## config.mk

```make
export PLATFORM = asap7
export DESIGN_NAME = serial_adder
export DESIGN_NICKNAME = d
export VERILOG_FILES = /design/src/rtl/serial_adder_pkg.sv /design/src/rtl/serial_adder_full_adder.sv /design/src/rtl/serial_adder.sv
export SDC_FILE = /design/constraint.sdc
export NUM_CORES = 1
export LEC_CHECK = 0
export ABC_AREA = 1
export ABC_CLOCK_PERIOD_IN_PS = 190
export BUFFER_PORTS_ARGS = -buffer_cell BUFx2_ASAP7_75t_R
export CAP_MARGIN = 5
export CORE_MARGIN = 1
export CORE_UTILIZATION = 55
export CORNER = BC
export DETAILED_ROUTE_END_ITERATION = 7
export PLACE_DENSITY = 0.8
export SETUP_SLACK_MARGIN = 40.0
export SLEW_MARGIN = 20
export SYNTH_ARGS = -nofsm -noshare
export SYNTH_HDL_FRONTEND = slang
export SYNTH_SLANG_ARGS = --single-unit
```

## constraint.sdc

```tcl
# times in ps, capacitances in fF
create_clock -name clk -period 190 [get_ports clk]
set_input_delay 28.5 -clock clk [delete_from_list [all_inputs] [get_ports clk]]
set_output_delay 28.5 -clock clk [all_outputs]
set_load 3 [all_outputs]
```

## src/rtl/serial_adder_pkg.sv

```systemverilog
// Shared types and constants for the bit-serial adder.
// Imported by the serial_adder top.
package serial_adder_pkg;

  typedef enum logic [1:0] {
    IDLE = 2'd0,
    RUN  = 2'd1,
    DONE = 2'd2
  } state_t;

  localparam int SA_DEFAULT_WIDTH = 8;

endpackage

```

## src/rtl/serial_adder_full_adder.sv

```systemverilog
// Existing single-bit combinational full adder cell.
// One evaluation per clock when driven by serial_adder.
module full_adder (
  input  logic A,
  input  logic B,
  input  logic Cin,
  output logic Cout,
  output logic S
);

  assign S    = A ^ B ^ Cin;
  assign Cout = (A & B) | (Cin & (A ^ B));

endmodule

```

## src/rtl/serial_adder.sv

```systemverilog
// LSB-first bit-serial adder around one full_adder cell.
// The carry register closes the loop between cycles.
module serial_adder
  import serial_adder_pkg::*;
#(
  parameter int WIDTH = SA_DEFAULT_WIDTH
) (
  input  logic             clk,
  input  logic             rst,
  input  logic             start,
  input  logic [WIDTH-1:0] a,
  input  logic [WIDTH-1:0] b,
  input  logic             cin,
  output logic             busy,
  output logic             done,
  output logic [WIDTH-1:0] sum,
  output logic             cout
);

  localparam int CW = $clog2(WIDTH) + 1;

  state_t           state;
  logic [WIDTH-1:0] sa;
  logic [WIDTH-1:0] sb;
  logic [WIDTH-1:0] acc;
  logic [WIDTH-1:0] acc_nxt;
  logic             carry;
  logic [CW-1:0]    cnt;
  logic             last;
  logic             fa_s;
  logic             fa_co;

  full_adder u_fa (
    .A   (sa[0]),
    .B   (sb[0]),
    .Cin (carry),
    .Cout(fa_co),
    .S   (fa_s)
  );

  assign acc_nxt = {fa_s, acc[WIDTH-1:1]};
  assign last    = (cnt == CW'(WIDTH - 1));
  assign busy    = (state == RUN);
  assign done    = (state == DONE);

  always_ff @(posedge clk) begin
    if (rst) begin
      state <= IDLE;
      sa    <= '0;
      sb    <= '0;
      acc   <= '0;
      carry <= 1'b0;
      cnt   <= '0;
      sum   <= '0;
      cout  <= 1'b0;
    end else begin
      unique case (state)
        IDLE, DONE: begin
          if (start) begin
            sa    <= a;
            sb    <= b;
            carry <= cin;
            acc   <= '0;
            cnt   <= '0;
            state <= RUN;
          end else begin
            state <= IDLE;
          end
        end
        RUN: begin
          sa    <= sa >> 1;
          sb    <= sb >> 1;
          acc   <= acc_nxt;
          carry <= fa_co;
          cnt   <= cnt + 1'b1;
          // outputs only move on the last bit
          if (last) begin
            sum   <= acc_nxt;
            cout  <= fa_co;
            state <= DONE;
          end
        end
        default: state <= IDLE;
      endcase
    end
  end

endmodule

```

==> impl_metrics.csv, run 1 <==
group,metric,value,unit
die,core-area,47.4,um^2
die,fp-row-count,25,
pwr,p_total,0.700,mW
worst_setup_path,reg2reg_to,"cnt[1]$_SDFFE_PP0P_",
worst_setup_path,crit_fanout,2,
finish,syn_to_final_growth,21.2,%
detailed_routing,antenna_left,0,
placed_design,place_ws,20.6,ps
cts,cts-root-buf,"BUFx2",
global_route,grt-ovfl-total,0,
timing,setup_viol,0,
hold_path,whs_path_depth,3,
global_route,grt_pass1_vias,1732,
hold_path,hold_class,"in -> reg",
worst_setup_path,end_kind,"output port",
placed_design,post_dp_cell_area,30.6,um^2
detailed_routing,dr.first_iter.drc_count,26,
hold_path,worstHoldStart,"a[3]",
worst_setup_path,crit-reg2reg-launch,"state[0]$_SDFFE_PP0P_",
timing,hold_viol,0,
cts,cts_tree,"built",
logic_synthesis,syn-instance-count,207,
logic_synthesis,synth_area,27.4,um^2
worst_setup_path,start_kind,"flop",
cts,path_clk_slew,27,ps
die,io_pins,31,
cts,clock_latency,39,ps
pwr,p_leak,20.6,nW
worst_setup_path,rrSetupSlack,33,ps
cts,cts.sinks,39,
finish,num_antenna_cells,0,
timing,period_needed,159,ps
placed_design,dp_hpwl,311,um
die,die_h,9.05,um
timing,maxSlewViolCount,0,
detailed_routing,drtPass1Iterations,3,
timing,fin_skew,3.39,ps
logic_synthesis,synth_seq_cells,39,
run_status,status,"finished, final reports clean",
global_route,grt_max_degree,17,
detailed_routing,num_vias,1797,
cts,cts_made_buffers,5,
cts,htree_levels,2,
die,fp.dieW,9.05,um
timing,fmax,6290,MHz
detailed_routing,drc,0,
timing,tightest_slew,51.4,ps
pwr,irDropWorstVdd,5950,uV
worst_setup_path,crit_type,"reg -> out",
worst_setup_path,cp.required,162,ps
worst_setup_path,ff2ff_path_depth,7,
cts,holdBufCountCts,0,
detailed_routing,routed_via_density,6.03,
placed_design,gp_congestion,0.512,
worst_setup_path,critPathArrivalTime,130,ps
die,start_util,0.577,
finish,drive_above_1_share,0.274,
logic_synthesis,syn_nets,228,
logic_synthesis,synthDistinctLibCells,23,
global_route,grt_pass1_wl,733,um
logic_synthesis,synth.yosys.warnings,1,
global_route,track_usage,0.0725,
timing,rsz0062_at_grt,"true",
logic_synthesis,seq_area_frac_synth,0.416,
detailed_routing,wl,452,um
detailed_routing,wire_per_inst,1.52,um
flow_run,drv_cap,0,
pwr,p_per_area,21100,nW/um^2
timing,setup_tns,0,ps
cts,cts_buffer_depth,2,
die,die_area,81.9,um^2
timing,slew_headroom,0.839,
finish,final_nets,268,
timing,fin_ws,31.1,ps
placed_design,port_buffers,30,
logic_synthesis,postSynthAreaPerCell,0.132,um^2
finish,design_area,33.2,um^2
timing,period_share,0.836,
hold_path,min_to,"sa[3]$_SDFFE_PP0P_",
## cells in the final DEF, fill, tap and decap left out, types with 3 or more instances in the layout
cell,n
BUFx3,9
AOI21x1,24
AOI22x1,22
OAI21x1,11
NOR2x2,3
AND3x1,3
NAND2x1,25
BUFx12,3
BUFx2,33
AO21x1,4
INVx1,38
DFFHQNx1,37
AND2x2,3
NOR2x1,13
## repair_timing
| item | CTS | global route |
|---|---|---|
| setup buffers | 5 | 2 |
| pin swaps | 3 | 1 |
| resized for setup | 15 | 5 |
| setup endpoints to repair | 37 | 41 |
| gates cloned | 2 | 0 |
## stage by stage
| step | util | hold WS, ps | instances |
|---|---|---|---|
| after floorplan | - | 32.6 | 207 |
| after detailed placement | 0.645 | 40.4 | 281 |
| after global placement | 0.645 | 39.7 | 281 |
| after global routing | 0.700 | 0.00960 | 298 |
| after CTS | 0.690 | 1.50 | 296 |
| final | 0.700 | 2.31 | 298 |
## state kept, by name, indices dropped and copies added, names as in the netlist
signal	count
carry	1
state	2
sb	8
sum	8
sa	8
cout	1
cnt	4
acc	7
## logic make-up (layout without fill, tap and decap cells)
family	count (synthesis)	in the layout	synth area share
compound gates	62	62	0.284
flops	39	39	0.416
simple gates	52	54	0.188
buf+inv	53	92	0.106
fa+ha+maj	1	1	0.00746
## critical path, stage by stage (launching register included)
cell	delay, ps
DFFHQNx1	45
INVx2	11
NAND2x2	14
INVx5	7
BUFx6f	13
## power by group
group	internal [mW]	total (mW)	switching [mW]
registers	0.324	0.328	0.00472
logic	0.0480	0.125	0.0771
clock network	0.142	0.247	0.105
## Yosys cell counts
master	instances	area [um^2]
BUFx3	2	0.175
AND3x1	3	0.262
FAx1	1	0.204
BUFx2	6	0.437
DFFHQNx1	39	11.4
AOI21x1	24	2.80
BUFx6f	1	0.146
OA211x2	1	0.117
NAND2x2	1	0.146
AOI22x1	22	3.21
NOR3x1	1	0.160
NAND3x2	1	0.292
OAI21x1	11	1.28
NAND2x1	26	2.27
AND2x2	3	0.262
INVx2	4	0.233
BUFx4f	2	0.233
INVx1	38	1.66
AND2x4	1	0.146
NAND3x1	1	0.160
AO21x1	4	0.350
NOR2x1	13	1.14
NOR2x2	2	0.292
## final cells by class
cell class	count	area, um^2
Sequential cell	39	11.4
Timing Repair Buffer	42	3.76
Clock buffer	8	1.06
Multi-Input combinational cell	117	13.5
Fill cell	248	14.2
Inverter	42	1.97
Tap cell	50	1.46
## worst max-delay path by stage
stage,start,to,slack [ps],cells past startpoint
after floorplan,cnt[0]$_SDFFE_PP0P_,cnt[3]$_SDFFE_PP0P_,35,6
after global placement,state[0]$_SDFFE_PP0P_,acc[4]$_SDFFE_PP0P_,22,6
after detailed placement,state[0]$_SDFFE_PP0P_,acc[5]$_SDFFE_PP0P_,21,6
after CTS,state[0]$_SDFFE_PP0P_,busy,32,4
after global routing,state[0]$_SDFFE_PP0P_,busy,25,4
final,state[0]$_SDFFE_PP0P_,busy,31,4
## metal layers
metal / global-route usage / part of all wire / routed length (um) / vias up
M1: - / - / - / 737
M2: 0.164 / 0.39 / 178 / 956
M3: 0.136 / 0.46 / 208 / 81
M4: 0.0315 / 0.097 / 44 / 23
M5: 0.0238 / 0.044 / 20 / 0
M6: 0 / 0 / 0 / 0
M7: 0 / 0 / 0 / -
(Power assumes the default switching activity.)
==> run 2, diff against run 1 <==
--- a/config.mk
+++ b/config.mk
@@ -6,7 +6,7 @@
 export NUM_CORES = 1
 export LEC_CHECK = 0
 export ABC_AREA = 1
-export ABC_CLOCK_PERIOD_IN_PS = 190
+export ABC_CLOCK_PERIOD_IN_PS = 160
 export BUFFER_PORTS_ARGS = -buffer_cell BUFx2_ASAP7_75t_R
 export CAP_MARGIN = 5
 export CORE_MARGIN = 1
==> constraint.sdc (replaced) <==
# times in ps, capacitances in fF
create_clock -name clk -period 160 [get_ports clk]
set_input_delay 24 -clock clk [delete_from_list [all_inputs] [get_ports clk]]
set_output_delay 24 -clock clk [all_outputs]
set_load 3 [all_outputs]
==> impl_metrics.csv, run 2 (synthesis results as in run 1) <==
group,metric,value,unit
placed_design,port_buffers,30,
timing,setup_viol,0,
worst_setup_path,crit_type,"reg -> reg",
cts,clock_latency,39,ps
timing,slew_headroom,0.864,
finish,syn_to_final_growth,37.6,%
die,fp.dieW,9.05,um
detailed_routing,dr.first_iter.drc_count,21,
hold_path,hold_class,"in -> reg",
pwr,irDropWorstVdd,4570,uV
worst_setup_path,cp.required,188,ps
die,die_h,9.05,um
timing,period_needed,156,ps
finish,final_cell_mix,"40 x BUFx2, 37 x DFFHQNx1, 35 x INVx1",
timing,hold_ws,2.27,ps
detailed_routing,wire_per_inst,1.49,um
global_route,grt_max_degree,25,
finish,reg.largest.list,"sa x8, sb x8, sum x8",
global_route,grt_pass1_wl,804,um
cts,cts_made_buffers,5,
worst_setup_path,cp_num_buf_inv,3,
worst_setup_path,rrSetupSlack,4,ps
worst_setup_path,crit_fanout,7,
finish,num_antenna_cells,0,
cts,cts.sinks,39,
timing,fin_skew,3.34,ps
worst_setup_path,worstPathCellList,"INVx2 -> NAND2x2 -> BUFx6f -> AND2x4 -> BUFx12f -> NAND2x2 -> AOI21x1",
detailed_routing,num_vias,1937,
finish,drive_above_1_share,0.440,
worst_setup_path,crit_top_cell,"NAND2x2",
detailed_routing,wl,498,um
worst_setup_path,cp_top_family,"buffers and inverters",
worst_setup_path,critPathArrivalTime,184,ps
global_route,track_usage,0.0796,
worst_setup_path,crit-reg2reg-launch,"state[0]$_SDFFE_PP0P_",
finish,n_fill_cell,230,
cts,cts_buffer_depth,2,
timing,fin_ws,3.97,ps
cts,cts-root-buf,"BUFx2",
hold_path,whs_path_depth,2,
flow_run,drv_cap,0,
worst_setup_path,reg2reg_to,"sb[3]$_SDFFE_PP0P_",
die,start_util,0.577,
finish,utilization,0.794,
worst_setup_path,slowest_stage,"DFFHQNx1",
global_route,grt_pass1_vias,1912,
timing,rsz0062_at_grt,"true",
worst_setup_path,end_kind,"flop",
finish,final_nets,304,
cts,cts_tree,"built",
die,core-area,47.4,um^2
global_route,grt-ovfl-total,0,
placed_design,place_ws,10.6,ps
hold_path,min_to,"sa[5]$_SDFFE_PP0P_",
worst_setup_path,start_kind,"flop",
run_status,status,"finished, final reports clean",
pwr,p_leak,25.5,nW
timing,maxSlewViolCount,0,
die,io_pins,31,
pwr,p_per_area,20700,nW/um^2
timing,hold_viol,0,
detailed_routing,drtPass1Iterations,2,
timing,fmax,6410,MHz
die,fp-row-count,25,
worst_setup_path,slowest_delay,45,ps
detailed_routing,routed_via_density,5.80,
timing,tightest_slew,43.6,ps
cts,htree_levels,2,
timing,period_share,0.975,
timing,setup_tns,0,ps
die,die_area,81.9,um^2
placed_design,gp_congestion,0.541,
placed_design,dp_hpwl,328,um
detailed_routing,drc,0,
finish,layout_commonest_cell,"BUFx2",
cts,path_clk_slew,27,ps
hold_path,worstHoldStart,"rst",
worst_setup_path,ff2ff_path_depth,7,
detailed_routing,antenna_left,0,
-- run 2: routing by layer --
layer,vias up,track usage,routed length [um]
M3,88,0.159,252
M1,807,-,-
M7,-,0,0
M2,1020,0.173,184
M4,22,0.0274,44
M6,0,0,0
M5,0,0.0287,18
-- run 2: repair_timing --
| item | CTS | global route |
|---|---|---|
| setup buffers | 11 | 8 |
| endpoints found under the setup margin | 50 | 50 |
| gates resized for setup | 40 | 7 |
| cloned | 2 | 0 |
| hold buffers | 15 | 0 |
| pin swaps | 6 | 16 |
| endpoints found under the hold margin | 15 | 0 |
-- run 2: worst reg2reg max path, delay by kind of cell, from the launching register on --
family	cells	stage delay [ps]
buffers and inverters	3	49
and+or+nand+nor	3	43
DFF	1	45
AOI/OAI and AO/OA	1	9
-- run 2: per-stage QoR --
step / total power, mW / instance area, um^2 / instances
2_1_floorplan: 0.535 / 28.5 / 207
3_3_place_gp: 0.552 / 32.0 / 290
3_5_place_dp: 0.553 / 32.0 / 290
4_1_cts: 0.778 / 36.6 / 326
5_1_grt: 0.799 / 37.6 / 334
6_report: 0.780 / 37.6 / 334
-- run 2: worst max path at each step --
stage | startpoint | end | slack, ps | depth (start not counted)
6_report | state[0]$_SDFFE_PP0P_ | sb[3]$_SDFFE_PP0P_ | 4 | 7
5_1_grt | state[0]$_SDFFE_PP0P_ | sb[3]$_SDFFE_PP0P_ | -4 | 7
4_1_cts | state[0]$_SDFFE_PP0P_ | busy | 6 | 4
3_5_place_dp | state[0]$_SDFFE_PP0P_ | sb[2]$_SDFFE_PP0P_ | 11 | 6
3_3_place_gp | state[0]$_SDFFE_PP0P_ | acc[3]$_SDFFE_PP0P_ | 12 | 6
2_1_floorplan | cnt[0]$_SDFFE_PP0P_ | cnt[3]$_SDFFE_PP0P_ | 5 | 6
-- run 2: cell type report --
cell class                 instances  area [um^2]  area share
timing repair buffer              79         7.70       0.205
sequential                        39         11.4       0.303
inverter                          42         1.98      0.0527
multi-input combinational        116         14.4       0.383
tap                               50         1.46      0.0387
clock buffer                       8        0.671      0.0178
-- run 2: power breakdown --
| part | total (mW) | internal [mW] | switching, mW | leakage (nW) |
|---|---|---|---|---|
| Clock | 0.200 | 0.0801 | 0.120 | 0.435 |
| Sequential | 0.389 | 0.384 | 0.00530 | 6.48 |
| Combinational | 0.190 | 0.0812 | 0.109 | 18.6 |
==> run 3, diff against run 2 <==
--- a/config.mk
+++ b/config.mk
@@ -10,10 +10,12 @@
 export BUFFER_PORTS_ARGS = -buffer_cell BUFx2_ASAP7_75t_R
 export CAP_MARGIN = 5
 export CORE_MARGIN = 1
-export CORE_UTILIZATION = 55
+export CORE_UTILIZATION = 45
 export CORNER = BC
 export DETAILED_ROUTE_END_ITERATION = 7
-export PLACE_DENSITY = 0.8
+export MAX_ROUTING_LAYER = M5
+export PLACE_DENSITY = 0.68
+export RECOVER_POWER = 50
 export SETUP_SLACK_MARGIN = 40.0
 export SLEW_MARGIN = 20
 export SYNTH_ARGS = -nofsm -noshare
==> impl_metrics.csv, run 3 (synthesis results as in run 1) <==
group,metric,value,unit
run_status,status,"finished, final reports clean",
detailed_routing,dr.first_iter.drc_count,15,
die,io_pins,31,
cts,htree_levels,2,
worst_setup_path,slowest_delay,45,ps
die,fp.dieW,9.80,um
finish,layout_commonest_cell,"BUFx2",
worst_setup_path,start_kind,"flop",
cts,cts.sinks,39,
placed_design,dp_hpwl,332,um
cts,cts-root-buf,"BUFx2",
finish,num_antenna_cells,0,
timing,hold_viol,0,
timing,setup_viol,0,
timing,fmax,6410,MHz
placed_design,gp_congestion,0.558,
worst_setup_path,crit_start,"state[0]$_SDFFE_PP0P_",
worst_setup_path,worstPathCellList,"INVx2 -> NAND2x2 -> BUFx6f -> AND2x6 -> BUFx12f -> NAND2x2 -> AOI21x1",
timing,tightest_slew,59.2,ps
worst_setup_path,critPathArrivalTime,183,ps
detailed_routing,routed_via_density,5.56,
worst_setup_path,rrSetupSlack,4,ps
die,die_area,96.0,um^2
cts,clock_latency,39,ps
detailed_routing,num_vias,1929,
finish,drive_above_1_share,0.433,
cts,cts_tree,"built",
cts,cts_buffer_depth,2,
pwr,p_leak,25.5,nW
cts,path_clk_slew,26,ps
finish,reg.largest.list,"sa x8, sb x8, sum x8",
finish,syn_to_final_growth,40.0,%
worst_setup_path,slowest_stage,"DFFHQNx1",
finish,final-seq-area,11.4,um^2
timing,fin_ws,3.95,ps
detailed_routing,drc,0,
timing,period_needed,156,ps
finish,multiInputGateArea,14.2,um^2
worst_setup_path,reg2reg_to,"sb[5]$_SDFFE_PP0P_",
placed_design,place_ws,7.47,ps
global_route,grt_pass1_wl,824,um
die,core-area,58.4,um^2
timing,period_share,0.975,
worst_setup_path,crit-reg2reg-launch,"state[0]$_SDFFE_PP0P_",
worst_setup_path,ff2ff_path_depth,7,
hold_path,worstHoldStart,"rst",
worst_setup_path,cp.required,187,ps
detailed_routing,wl,490,um
global_route,grt_max_degree,17,
global_route,grt-ovfl-total,0,
timing,rsz0062_at_grt,"true",
detailed_routing,wire_per_inst,1.41,um
finish,utilization,0.656,
worst_setup_path,cp-endpoint,"sb[5]$_SDFFE_PP0P_",
finish,design_area,38.3,um^2
placed_design,port_buffers,30,
timing,setup_tns,0,ps
flow_run,drv_cap,0,
pwr,p_per_area,20200,nW/um^2
finish,final_cell_mix,"48 x BUFx2, 37 x DFFHQNx1, 36 x INVx1",
worst_setup_path,crit_fanout,8,
detailed_routing,drtPass1Iterations,2,
worst_setup_path,crit_top_cell,"NAND2x2",
finish,n_fill_cell,320,
timing,slew_headroom,0.815,
placed_design,post_dp_cell_area,32.2,um^2
die,fp-row-count,28,
timing,fin_skew,3.53,ps
global_route,grt_pass1_vias,1911,
finish,final_nets,311,
detailed_routing,antenna_left,0,
worst_setup_path,cp_num_buf_inv,3,
worst_setup_path,end_kind,"flop",
worst_setup_path,cp.depth,7,
hold_path,hold_class,"in -> reg",
timing,maxSlewViolCount,0,
die,start_util,0.469,
global_route,track_usage,0.0853,
pwr,irDropWorstVdd,5340,uV
die,die_h,9.80,um
worst_setup_path,crit_type,"reg -> reg",
cts,cts_made_buffers,5,
worst_setup_path,cp_top_family,"flip-flops",
-- run 3: final cells by class --
cell class,count,area share
timing repair buffer,86,0.222
clock buffer,6,0.0114
inverter,42,0.0514
clock inverter,2,0.00381
multi-input combinational,116,0.372
sequential,39,0.298
tap,56,0.0426
-- run 3: tightest hold or removal path, cell delays in order --
cell and delay, ps:
BUFx2 10, BUFx2 17, AOI21x1 8
-- run 3: through the flow --
step	std cells	hold slack (ps)	power, mW
CTS	335	6.30	0.757
floorplan	207	28.1	0.535
global route	347	5.87	0.798
global placement	297	39.1	0.551
detailed placement	297	39.5	0.551
finish	347	7.53	0.773
-- run 3: how the worst min path moves through the flow --
stage                    endpoint  slack [ps]  cells after the start
2_1_floorplan  sa[6]$_SDFFE_PP0P_          28                      2
3_3_place_gp    cout$_SDFFE_PP0P_          39                      2
3_5_place_dp    cout$_SDFFE_PP0P_          40                      2
4_1_cts         cout$_SDFFE_PP0P_           6                      3
5_1_grt         cout$_SDFFE_PP0P_           6                      3
6_report        cout$_SDFFE_PP0P_           8                      3
-- run 3: layer usage --
layer  wire length [um]  track usage  vias to the layer above
M1                    -            -                      820
M2                  210        0.145                     1029
M3                  234        0.127                       61
M4                   27       0.0243                       19
M5                   18       0.0231                        0
M6                    0            -                        0
M7                    0            -                        -
-- run 3: repair_timing --
item                                   in CTS  in global routing
gates resized for setup                    36                 14
setup buffers                              14                 11
hold buffers                               16                  0
setup endpoints to repair                  50                 50
cloned                                      0                  1
endpoints found under the hold margin      16                  0
pin swaps                                   3                 17
-- run 3: power by group --
group	total [mW]	switching [mW]	internal (mW)	leakage, nW
Sequential	0.389	0.00552	0.384	6.48
Clock	0.183	0.126	0.0573	0.359
Combinational	0.201	0.108	0.0930	18.6
